===== src/rtl/button_conditioner_pkg.sv =====
// Shared types and 25 MHz timing defaults
// for the Connect Four button input stage.
package input_pkg;

  localparam int CLK_HZ = 25_000_000;

  // 10 ms, 500 ms, 150 ms at 25 MHz
  localparam int DEBOUNCE_CYCLES_DEF = CLK_HZ / 100;
  localparam int REPEAT_DELAY_DEF    = CLK_HZ / 2;
  localparam int REPEAT_PERIOD_DEF   = (CLK_HZ / 20) * 3;

  typedef enum logic [1:0] {
    IDLE,
    DELAY,
    REPEAT,
    LOCKED
  } move_state_e;

  function automatic int cw(input int n);
    return (n < 2) ? 1 : $clog2(n);
  endfunction

endpackage


===== src/rtl/button_conditioner_if.sv =====
// Raw buttons in, conditioned game pulses out.
// master drives the buttons, slave is the conditioner.
interface button_conditioner_if;

  logic btn_right_raw;
  logic btn_left_raw;
  logic btn_drop_raw;
  logic move_right;
  logic move_left;
  logic drop_piece;

  modport master (
    output btn_right_raw,
    output btn_left_raw,
    output btn_drop_raw,
    input  move_right,
    input  move_left,
    input  drop_piece
  );

  modport slave (
    input  btn_right_raw,
    input  btn_left_raw,
    input  btn_drop_raw,
    output move_right,
    output move_left,
    output drop_piece
  );

endinterface


===== src/rtl/button_conditioner_debouncer.sv =====
// Two-flop synchroniser plus counter debouncer.
// o_level and o_rise are aligned (both one flop late).
module button_debouncer
  import input_pkg::*;
#(
  parameter int DEBOUNCE_CYCLES = DEBOUNCE_CYCLES_DEF
) (
  input  logic clk_25MHz,
  input  logic rst,
  input  logic i_raw,
  output logic o_level,
  output logic o_rise
);

  localparam int CW = cw(DEBOUNCE_CYCLES);
  localparam logic [CW-1:0] CMAX = CW'(DEBOUNCE_CYCLES - 1);

  logic          r_sync1;
  logic          r_sync2;
  logic          r_level;
  logic          r_level_d;
  logic          r_rise;
  logic [CW-1:0] r_cnt;

  always_ff @(posedge clk_25MHz) begin
    if (rst) begin
      r_sync1   <= 1'b0;
      r_sync2   <= 1'b0;
      r_level   <= 1'b0;
      r_level_d <= 1'b0;
      r_rise    <= 1'b0;
      r_cnt     <= '0;
    end else begin
      r_sync1   <= i_raw;
      r_sync2   <= r_sync1;
      r_level_d <= r_level;
      r_rise    <= r_level & ~r_level_d;
      if (r_sync2 == r_level) begin
        r_cnt <= '0;
      end else if (r_cnt == CMAX) begin
        r_level <= ~r_level;
        r_cnt   <= '0;
      end else begin
        r_cnt <= r_cnt + CW'(1);
      end
    end
  end

  assign o_level = r_level_d;
  assign o_rise  = r_rise;

endmodule


===== src/rtl/button_conditioner.sv =====
// Debounced move/drop pulses with hold-to-repeat,
// left+right lockout and one-hot output arbitration.
module button_conditioner
  import input_pkg::*;
#(
  parameter int DEBOUNCE_CYCLES = DEBOUNCE_CYCLES_DEF,
  parameter int REPEAT_DELAY    = REPEAT_DELAY_DEF,
  parameter int REPEAT_PERIOD   = REPEAT_PERIOD_DEF
) (
  input logic           clk_25MHz,
  input logic           rst,
  button_conditioner_if.slave bus
);

  localparam int RMAX = (REPEAT_DELAY > REPEAT_PERIOD) ?
                        REPEAT_DELAY : REPEAT_PERIOD;
  localparam int RW = cw(RMAX);
  localparam logic [RW-1:0] RD1 = RW'(REPEAT_DELAY - 1);
  localparam logic [RW-1:0] RP1 = RW'(REPEAT_PERIOD - 1);

  // index 0 = right, 1 = left, 2 = drop
  logic [2:0]    w_raw;
  logic [2:0]    w_lvl;
  logic [2:0]    w_rise;

  move_state_e   r_st     [2];
  move_state_e   w_nx     [2];
  logic [RW-1:0] r_cnt    [2];
  logic [RW-1:0] w_cnt_nx [2];
  logic [1:0]    w_req;
  logic [1:0]    w_want;
  logic [1:0]    r_pend;
  logic          w_both;
  logic          w_drop;
  logic          r_mr;
  logic          r_ml;
  logic          r_dp;

  assign w_raw = {bus.btn_drop_raw,
                  bus.btn_left_raw,
                  bus.btn_right_raw};

  for (genvar g = 0; g < 3; g++) begin : g_db
    button_debouncer #(
      .DEBOUNCE_CYCLES(DEBOUNCE_CYCLES)
    ) u_db (
      .clk_25MHz(clk_25MHz),
      .rst      (rst),
      .i_raw    (w_raw[g]),
      .o_level  (w_lvl[g]),
      .o_rise   (w_rise[g])
    );
  end

  assign w_both = w_lvl[0] & w_lvl[1];
  assign w_drop = w_rise[2] & w_lvl[2];

  always_comb begin
    w_req = 2'b00;
    for (int i = 0; i < 2; i++) begin
      w_nx[i]     = r_st[i];
      w_cnt_nx[i] = r_cnt[i];
      if (w_both) begin
        w_nx[i] = LOCKED;
      end else begin
        unique case (r_st[i])
          IDLE: begin
            if (w_rise[i]) begin
              w_req[i]    = 1'b1;
              w_nx[i]     = DELAY;
              w_cnt_nx[i] = RD1;
            end
          end
          DELAY, REPEAT: begin
            if (!w_lvl[i]) begin
              w_nx[i] = IDLE;
            end else if (r_cnt[i] == '0) begin
              w_req[i]    = 1'b1;
              w_nx[i]     = REPEAT;
              w_cnt_nx[i] = RP1;
            end else begin
              w_cnt_nx[i] = r_cnt[i] - RW'(1);
            end
          end
          LOCKED: begin
            if (!w_lvl[i]) w_nx[i] = IDLE;
          end
        endcase
      end
    end
    // lockout also kills any deferred pulse
    w_want = (w_req | r_pend) & {2{~w_both}};
  end

  always_ff @(posedge clk_25MHz) begin
    if (rst) begin
      for (int i = 0; i < 2; i++) begin
        r_st[i]  <= IDLE;
        r_cnt[i] <= '0;
      end
      r_pend <= 2'b00;
      r_mr   <= 1'b0;
      r_ml   <= 1'b0;
      r_dp   <= 1'b0;
    end else begin
      for (int i = 0; i < 2; i++) begin
        r_st[i]  <= w_nx[i];
        r_cnt[i] <= w_cnt_nx[i];
      end
      r_dp <= w_drop;
      if (w_drop) begin
        r_mr   <= 1'b0;
        r_ml   <= 1'b0;
        r_pend <= w_want;
      end else if (w_want[0]) begin
        r_mr   <= 1'b1;
        r_ml   <= 1'b0;
        r_pend <= {w_want[1], 1'b0};
      end else begin
        r_mr   <= 1'b0;
        r_ml   <= w_want[1];
        r_pend <= 2'b00;
      end
    end
  end

  assign bus.move_right = r_mr;
  assign bus.move_left  = r_ml;
  assign bus.drop_piece = r_dp;

endmodule


===== src/flat_wrapper.sv =====
// flat-port wrapper written by rule: the top's interface ports become plain ports
module button_conditioner_flat import input_pkg::*;
#(
  parameter int DEBOUNCE_CYCLES = DEBOUNCE_CYCLES_DEF,
  parameter int REPEAT_DELAY    = REPEAT_DELAY_DEF,
  parameter int REPEAT_PERIOD   = REPEAT_PERIOD_DEF
)
  (clk_25MHz, rst, bus_btn_right_raw, bus_btn_left_raw, bus_btn_drop_raw, bus_move_right, bus_move_left, bus_drop_piece);
  button_conditioner_if bus_i ();
  input logic clk_25MHz;
  input logic rst;
  input wire logic [$bits(bus_i.btn_right_raw)-1:0] bus_btn_right_raw;
  input wire logic [$bits(bus_i.btn_left_raw)-1:0] bus_btn_left_raw;
  input wire logic [$bits(bus_i.btn_drop_raw)-1:0] bus_btn_drop_raw;
  output wire logic [$bits(bus_i.move_right)-1:0] bus_move_right;
  output wire logic [$bits(bus_i.move_left)-1:0] bus_move_left;
  output wire logic [$bits(bus_i.drop_piece)-1:0] bus_drop_piece;
  assign bus_i.btn_right_raw = bus_btn_right_raw;
  assign bus_i.btn_left_raw = bus_btn_left_raw;
  assign bus_i.btn_drop_raw = bus_btn_drop_raw;
  assign bus_move_right = bus_i.move_right;
  assign bus_move_left = bus_i.move_left;
  assign bus_drop_piece = bus_i.drop_piece;
  button_conditioner #(.DEBOUNCE_CYCLES(DEBOUNCE_CYCLES), .REPEAT_DELAY(REPEAT_DELAY), .REPEAT_PERIOD(REPEAT_PERIOD)) u_core (.clk_25MHz(clk_25MHz), .rst(rst), .bus(bus_i));
endmodule

===== config.mk =====
export PLATFORM = ihp-sg13g2
export DESIGN_NAME = button_conditioner_flat
export DESIGN_NICKNAME = d
export VERILOG_FILES = /design/src/rtl/button_conditioner_pkg.sv /design/src/rtl/button_conditioner_if.sv /design/src/rtl/button_conditioner_debouncer.sv /design/src/rtl/button_conditioner.sv /design/src/flat_wrapper.sv
export SDC_FILE = /design/constraint.sdc
export NUM_CORES = 1
export LEC_CHECK = 0
export ABC_AREA = 1
export BUFFER_PORTS_ARGS = -buffer_cell sg13g2_buf_2
export CORE_ASPECT_RATIO = 1.75
export CORE_UTILIZATION = 55
export CTS_BUF_LIST = sg13g2_buf_16
export CTS_CLUSTER_SIZE = 5
export DETAILED_ROUTE_END_ITERATION = 6
export GPL_TIMING_DRIVEN = 1
export PLACE_DENSITY = 0.88
export SLEW_MARGIN = 15
export SYNTH_ARGS = -nofsm -noshare
export SYNTH_HDL_FRONTEND = slang
export SYNTH_SLANG_ARGS = --single-unit
export TNS_END_PERCENT = 10

===== constraint.sdc =====
create_clock -name clk_25MHz -period 1.77 [get_ports clk_25MHz]
set_input_delay 0.531 -clock clk_25MHz [delete_from_list [all_inputs] [get_ports clk_25MHz]]
set_output_delay 0.531 -clock clk_25MHz [all_outputs]
set_load 0.01 [all_outputs]

==> out/qor.yml, run 1 <==
drv_fanout: 1
internal_power_mw: 8.70
failed_checks: "fanout limit, setup timing"
grt_pass1_vias: 5925
worstMarginPinSlew_ns: 0.360
max_stage_delay_ns: 0.19
rsz0062_at_grt: "true"
p_sw_mw: 2.50
worstSetupPathType: "reg -> reg"
path_clk_slew_ns: 0.02
p_leak_nw: 422
cts_tree: "done"
drtPass1Iterations: 5
grt_start_max_net_pins: 17
yosys_warnings: 1
cts.sinks: 126
pin_count: 8
p_clk_frac: 0.481
fin_area_um2: 15500
final_cell_mix: "127 x buf_1, 126 x tiehi, 116 x dfrbpq_1, 95 x nor2_1, 81 x inv_1"
muxShareOfSynthArea: 0
seq_area_frac_synth: 0.558
clk_latency_ns: 0.29
status: "finished with violations"
die_h_um: 223
antenna_cells: 0
cp_top_family: "simple AND/OR/NAND/NOR gates"
grt_first_pass_wirelength_um: 39700
coreArea_um2: 19700
synth_top_area_share: 0.558
row_count: 49
hold_violations: 0
cts_max_path_buffers: 3
synth_comb_area_leader: "simple AND/OR/NAND/NOR gates"
power.total_mw: 11.2
pwr-share-seq: 0.380
synthXorXnorAreaFrac: 0.0105
synth_seq_cells: 126
stdcell_count: 1015
dpl_worst_slack_ns: -0.0464
dp_cells: 909
crit_chain: "nor2_2 -> nand4_1 -> nor3_2 -> nand4_1 -> buf_2 -> nor3_2 -> nand4_1 -> nor3_2 -> nand2_2 -> buf_2 -> nor2b_2 -> nor2b_1 -> o21ai_1 -> a21oi_1"
grtUsageTotal: 0.111
slowest_stage: "dfrbpq_2"
initial_utilization: 0.560
ys_top_cells_by_area: "dfrbpq_1 56%, nor2_1 7.3%, nor3_1 5.4%, a21oi_1 5.0%, nand2_1 5.0%"
ir_worst_vdd_mv: 9.98
syn2layout_area_growth_pct: 40.4
power_frac_comb: 0.139
n_tap_cell: 0
vias: 6568
drive_gt1_frac: 0.202
wl_per_cell_um: 28.0
startpoint_type: "flop"
clock-root-buffer: "buf_16"
hold_buffers: 0
wl_metal4_um: 4550
crit_required_ns: 1.93
netlist_area_um2: 11100
hp-class: "reg -> reg"
synthDistinctLibCells: 33
ant_nets: 0
layout_commonest_cell: "buf_1"
setup_violations: 35
synth_compound_area_frac: 0.104
holdWs_ns: 0.260
dieWidth_um: 142
gp_congestion: 0.457
fin_crit_ns: 1.93
worstPathMaxFanout: 4
end_kind: "flop"
setup_slack_ns: -0.157
metal2Wirelength_um: 14700
cp_data_arrival_time_ns: 2.08
grt-ovfl-total: 0
htree_num_levels: 5
antenna_found_initial: 0
cap_violations: 0
crit_buf_inv: 2
yosysTopAreaCell: "dfrbpq_1"
syn_area_per_cell_um2: 15.5
slew_violations: 0
finalWirelength_um: 28400
p_per_area_nw_per_um2: 721
nets: 1020
hpwl_um: 12200
dieArea_um2: 31700
drc: 0
initialDrtViolationCount: 718
max_slew_margin: 0.856
cts_buffers: 49
via_per_inst: 6.47
synthSimpleGateAreaFrac: 0.264
fmax_ghz: 0.519
metal3_length_um: 9090
port_buffers: 7
fillers: 612
switching_share: 0.223
synth_cells: 712
fin_crit_sh: 1.09
synth_flop_cell: "dfrbpq_1"
place_area_um2: 12500
clock_skew_ns: 0.0105
flip-flops by register name (all words and copies together) (netlist names):
register / flops
u_core.g_db.u_db.r_sync1: 3
u_core.bus.move_right: 1
u_core.g_db.u_db.r_level: 3
u_core.g_db.u_db.r_cnt: 54
u_core.g_db.u_db.o_level: 3
u_core.r_cnt: 48
u_core.r_pend: 2
u_core.g_db.u_db.r_sync2: 3
u_core.bus.move_left: 1
u_core.bus.drop_piece: 1
u_core.g_db.u_db.o_rise: 3
u_core.r_st: 4
routing by layer:
metal   track usage  vias up  part of all wire
Metal3        0.124      594              0.32
Metal2        0.323     3054              0.52
Metal4       0.0223       13              0.16
Metal1            -     2907                 -
Metal5            0        -            0.0025
kinds of logic (layout without fill, tap and decap cells):
kind of cell              after synthesis  after routing
xor gates and xnor gates                8              8
and+or+nand+nor                       343            343
other                                   1            126
AOI/OAI and AO/OA                     119            119
buffers and inverters                 115            293
DFF                                   126            126
worst register-to-register path: stages (launching register included):
cell	delay [ns]
dfrbpq_2	0.19
nor2_2	0.07
nand4_1	0.15
nor3_2	0.16
nand4_1	0.12
buf_2	0.12
nor3_2	0.11
nand4_1	0.18
nor3_2	0.19
nand2_2	0.09
buf_2	0.12
nor2b_2	0.07
nor2b_1	0.05
o21ai_1	0.10
a21oi_1	0.08
per-stage QoR:
| stage | TNS [ns] | utilization |
|---|---|---|
| 2_1_floorplan | -0.130 | - |
| 3_3_place_gp | 0 | 0.633 |
| 3_5_place_dp | -0.237 | 0.633 |
| 4_1_cts | -0.216 | 0.768 |
| 5_1_grt | -9.21 | 0.787 |
| 6_report | -3.02 | 0.787 |
worst paths after layout:
check | startpoint | end | slack [ns] | cells past startpoint
min reg2reg | u_core.g_db[0].u_db.r_sync1$_SDFF_PP0_ | u_core.g_db[0].u_db.r_sync2$_SDFF_PP0_ | 0.26 | 1
min | u_core.g_db[0].u_db.r_sync1$_SDFF_PP0_ | u_core.g_db[0].u_db.r_sync2$_SDFF_PP0_ | 0.26 | 1
max | u_core.r_cnt[0][0]$_SDFFE_PP0P_ | u_core.r_cnt[0][22]$_SDFFE_PP0P_ | -0.16 | 14
max reg2reg | u_core.r_cnt[0][0]$_SDFFE_PP0P_ | u_core.r_cnt[0][22]$_SDFFE_PP0P_ | -0.16 | 14
synth_stat cells (2+ instances only):
library cell / count
a21o_1: 11
a21oi_1: 61
a221oi_1: 5
a22oi_1: 3
and2_1: 6
buf_1: 17
dfrbpq_1: 126
inv_1: 95
nand2_1: 76
nand2_2: 9
nand2b_1: 8
nand3_1: 7
nand3b_1: 2
nand4_1: 8
nor2_1: 111
nor2_2: 10
nor2b_1: 15
nor2b_2: 10
nor3_1: 66
nor3_2: 4
nor4_1: 6
o21ai_1: 39
xnor2_1: 5
xor2_1: 3
repair_timing:
action	4_1_cts	5_1_grt
gates resized for setup	40	72
endpoints found under the setup margin	37	58
pin swaps	11	22
cloned	0	0
setup buffers	41	23
power by group through the flow:
stage	Combinational [mW]	Sequential (mW)	Clock, mW
3_5_place_dp	1.21	4.26	0
6_report	1.56	4.26	5.38
4_1_cts	1.31	4.24	5.35
2_1_floorplan	0.878	4.24	0
5_1_grt	1.69	4.27	5.54
3_3_place_gp	1.18	4.25	0
cell type report:
class / instances / area, um2 / area share
Clock buffer: 49 / 2220 / 0.143
Clock inverter: 2 / 10.9 / 0.000701
Inverter: 97 / 582 / 0.0375
Multi-Input combinational cell: 470 / 4520 / 0.291
Sequential cell: 126 / 6190 / 0.399
Tie cell: 126 / 914 / 0.0589
Timing Repair Buffer: 145 / 1090 / 0.0702
No activity file was read; power rests on OpenSTA's default activity.
==> inputs of run 2 (changes only) <==
--- a/config.mk
+++ b/config.mk
@@ -8,12 +8,13 @@
 export ABC_AREA = 1
 export BUFFER_PORTS_ARGS = -buffer_cell sg13g2_buf_2
 export CORE_ASPECT_RATIO = 1.75
-export CORE_UTILIZATION = 55
+export CORE_UTILIZATION = 61
 export CTS_BUF_LIST = sg13g2_buf_16
+export CTS_CLUSTER_DIAMETER = 50
 export CTS_CLUSTER_SIZE = 5
 export DETAILED_ROUTE_END_ITERATION = 6
 export GPL_TIMING_DRIVEN = 1
-export PLACE_DENSITY = 0.88
+export PLACE_DENSITY = 0.92
 export SLEW_MARGIN = 15
 export SYNTH_ARGS = -nofsm -noshare
 export SYNTH_HDL_FRONTEND = slang
==> constraint.sdc (replaced) <==
create_clock -name clk_25MHz -period 2.1 [get_ports clk_25MHz]
set_input_delay 0.63 -clock clk_25MHz [delete_from_list [all_inputs] [get_ports clk_25MHz]]
set_output_delay 0.63 -clock clk_25MHz [all_outputs]
set_load 0.1 [all_outputs]
==> run 2 against run 1 <==
The run still ends with fanout limit, setup timing unresolved. Setup slack gained 0.16 ns. Critical path depth fell by 2. Register-to-register slack gained 0.16 ns. Clock power fell by 17%. First-iteration DRC count shrank 41%. Highest routed layer unchanged. Count of clock-buffer cells in the layout is the same. Cell area is 6.2% lower. Largest power group unchanged.
==> out/qor.yml, run 2 (synthesis results as in run 1) <==
grt-ovfl-total: 0  # unchanged
drive_gt1_frac: 0.139  # -0.0628
wl_metal4_um: 1820  # -60%
cap_violations: 0  # unchanged
hpwl_um: 11100  # -8.9%
grt_pass1_vias: 4934  # -17%
startpoint_type: "flop"
ant_nets: 0  # unchanged
cts_max_path_buffers: 3  # unchanged
metal3_length_um: 6390  # -30%
end_kind: "flop"
multi_input_area_um2: 4310  # -4.6%
grt_first_pass_wirelength_um: 30900  # -22%
final_cell_mix: "126 x tiehi, 124 x dfrbpq_1, 105 x nor2_1, 95 x inv_1, 64 x nor3_1"
grt_start_max_net_pins: 17  # unchanged
worstPathMaxFanout: 5  # +1
n_tap_cell: 0  # unchanged
max_slew_margin: 0.846  # -0.0110
vias: 5402  # -18%
cts_buffers: 49  # unchanged
dieWidth_um: 137  # -3.8%
syn2layout_area_growth_pct: 31.7
final.setup.tns_ns: -0.000380  # +3.02 ns
layout_commonest_cell: "tiehi"
fin_crit_ns: 2.10  # +0.174 ns
p_per_area_nw_per_um2: 627  # -13%
htree_num_levels: 5  # unchanged
die_h_um: 213  # -4.3%
failed_checks: "fanout limit, setup timing"
dieArea_um2: 29200  # -7.9%
slew_violations: 0  # unchanged
path_clk_slew_ns: 0.02  # about the same
hold_violations: 0  # unchanged
largest_reg_flops: 54  # unchanged
cts.sinks: 126  # unchanged
crit_required_ns: 2.26  # +0.33 ns
top_register: "u_core.g_db.u_db.r_cnt"
antenna_cells: 0  # unchanged
cp_data_arrival_time_ns: 2.26  # +0.18 ns
fin_crit_sh: 1.00  # -0.0884
clock-root-buffer: "buf_16"
fin_area_um2: 14600  # -6.2%
clock_skew_ns: 0.00675  # -0.00377 ns
hp-class: "reg -> reg"
ir_worst_vdd_mv: 11.1  # +12%
nets: 925  # -9.3%
initialDrtViolationCount: 421  # -41%
fmax_ghz: 0.476  # -8.3%
critical_path.startpoint: "u_core.r_cnt[0][4]$_SDFFE_PP0P_"
fin_util: 0.827  # +0.0401
wl_per_cell_um: 21.4  # -24%
worstSetupPathType: "reg -> reg"
fillers: 561  # -8.3%
holdWs_ns: 0.254  # -0.00629 ns
worstMarginPinSlew_ns: 0.387  # +0.0275 ns
initial_utilization: 0.628  # +0.0677
ff_latch_area_um2: 6180  # -0.23%
metal2Wirelength_um: 11500  # -22%
setup_slack_ns: -0.000380  # +0.156 ns
clk_latency_ns: 0.29  # about the same
gp_congestion: 0.456  # -0.11%
hp-start: "u_core.g_db[1].u_db.r_sync1$_SDFF_PP0_"
port_buffers: 7  # unchanged
drtPass1Iterations: 5  # unchanged
p_leak_nw: 323  # -23%
coreArea_um2: 17600  # -11%
place_area_um2: 12100  # -3.4%
pin_count: 8  # unchanged
r2r-start: "u_core.r_cnt[0][4]$_SDFFE_PP0P_"
cts_tree: "done"
status: "finished with violations"
drv_fanout: 1  # unchanged
setup_violations: 1  # -97%
drc: 0  # unchanged
antenna_found_initial: 0  # unchanged
rsz0062_at_grt: "true"
power.total_mw: 9.14  # -18%
finalWirelength_um: 19700  # -31%
largestRegisters: "u_core.g_db.u_db.r_cnt: 54 flops, u_core.r_cnt: 48 flops, u_core.r_st: 4 flops"
via_per_inst: 5.87  # -9.3%
grtUsageTotal: 0.0925  # -0.0186
row_count: 46  # -6.1%
[run 2: layout make-up]
type / count / area share
multi-input combinational: 470 / 0.296
clock inverter: 2 / 0.000747
inverter: 97 / 0.0375
sequential: 126 / 0.424
tie: 126 / 0.0628
timing repair buffer: 50 / 0.0262
clock buffer: 49 / 0.153
[run 2: what timing repair did]
item	in CTS	in global routing
endpoints found under the hold margin	0	0
resized for setup	4	30
endpoints found under the setup margin	4	38
pin swaps	0	11
hold buffers	0	0
setup buffers	0	18
[run 2: report_power, final]
group	total, mW	internal, mW	switching (mW)
combinational	1.09	0.402	0.684
clock	4.47	3.37	1.09
sequential	3.58	3.50	0.0863
total	9.14	7.27	1.86
[run 2: through the flow]
step,worst slack [ns],instances
6_report,-0.000380,920
5_1_grt,-0.126,920
4_1_cts,0.0124,902
3_5_place_dp,0.0659,851
3_3_place_gp,0.147,851
2_1_floorplan,0.279,837
[run 2: path summary, 6_finish.rpt]
| check | to | slack (ns) | depth (start not counted) |
|---|---|---|---|
| max | u_core.r_cnt[0][22]$_SDFFE_PP0P_ | -0.0004 | 12 |
| min | u_core.g_db[1].u_db.r_sync2$_SDFF_PP0_ | 0.25 | 1 |
| max reg2reg | u_core.r_cnt[0][22]$_SDFFE_PP0P_ | -0.0004 | 12 |
| min reg2reg | u_core.g_db[1].u_db.r_sync2$_SDFF_PP0_ | 0.25 | 1 |
[run 2: routing by layer]
layer / global-route usage / vias to the layer above / share of wire
Metal5: 0 / - / 0.00015
Metal4: 0.00468 / 4 / 0.092
Metal3: 0.108 / 302 / 0.32
Metal2: 0.283 / 2395 / 0.58
Metal1: - / 2701 / -
[run 2: worst max-delay path, stage by stage, from the launching register on]
cell,delay [ns]
dfrbpq_1,0.22
inv_8,0.03
nand4_1,0.18
nor3_2,0.15
nand4_1,0.23
nor3_2,0.17
nand4_1,0.21
nor3_2,0.19
nand2_2,0.12
nor3_2,0.19
nor2_2,0.12
o21ai_1,0.07
a21oi_1,0.08
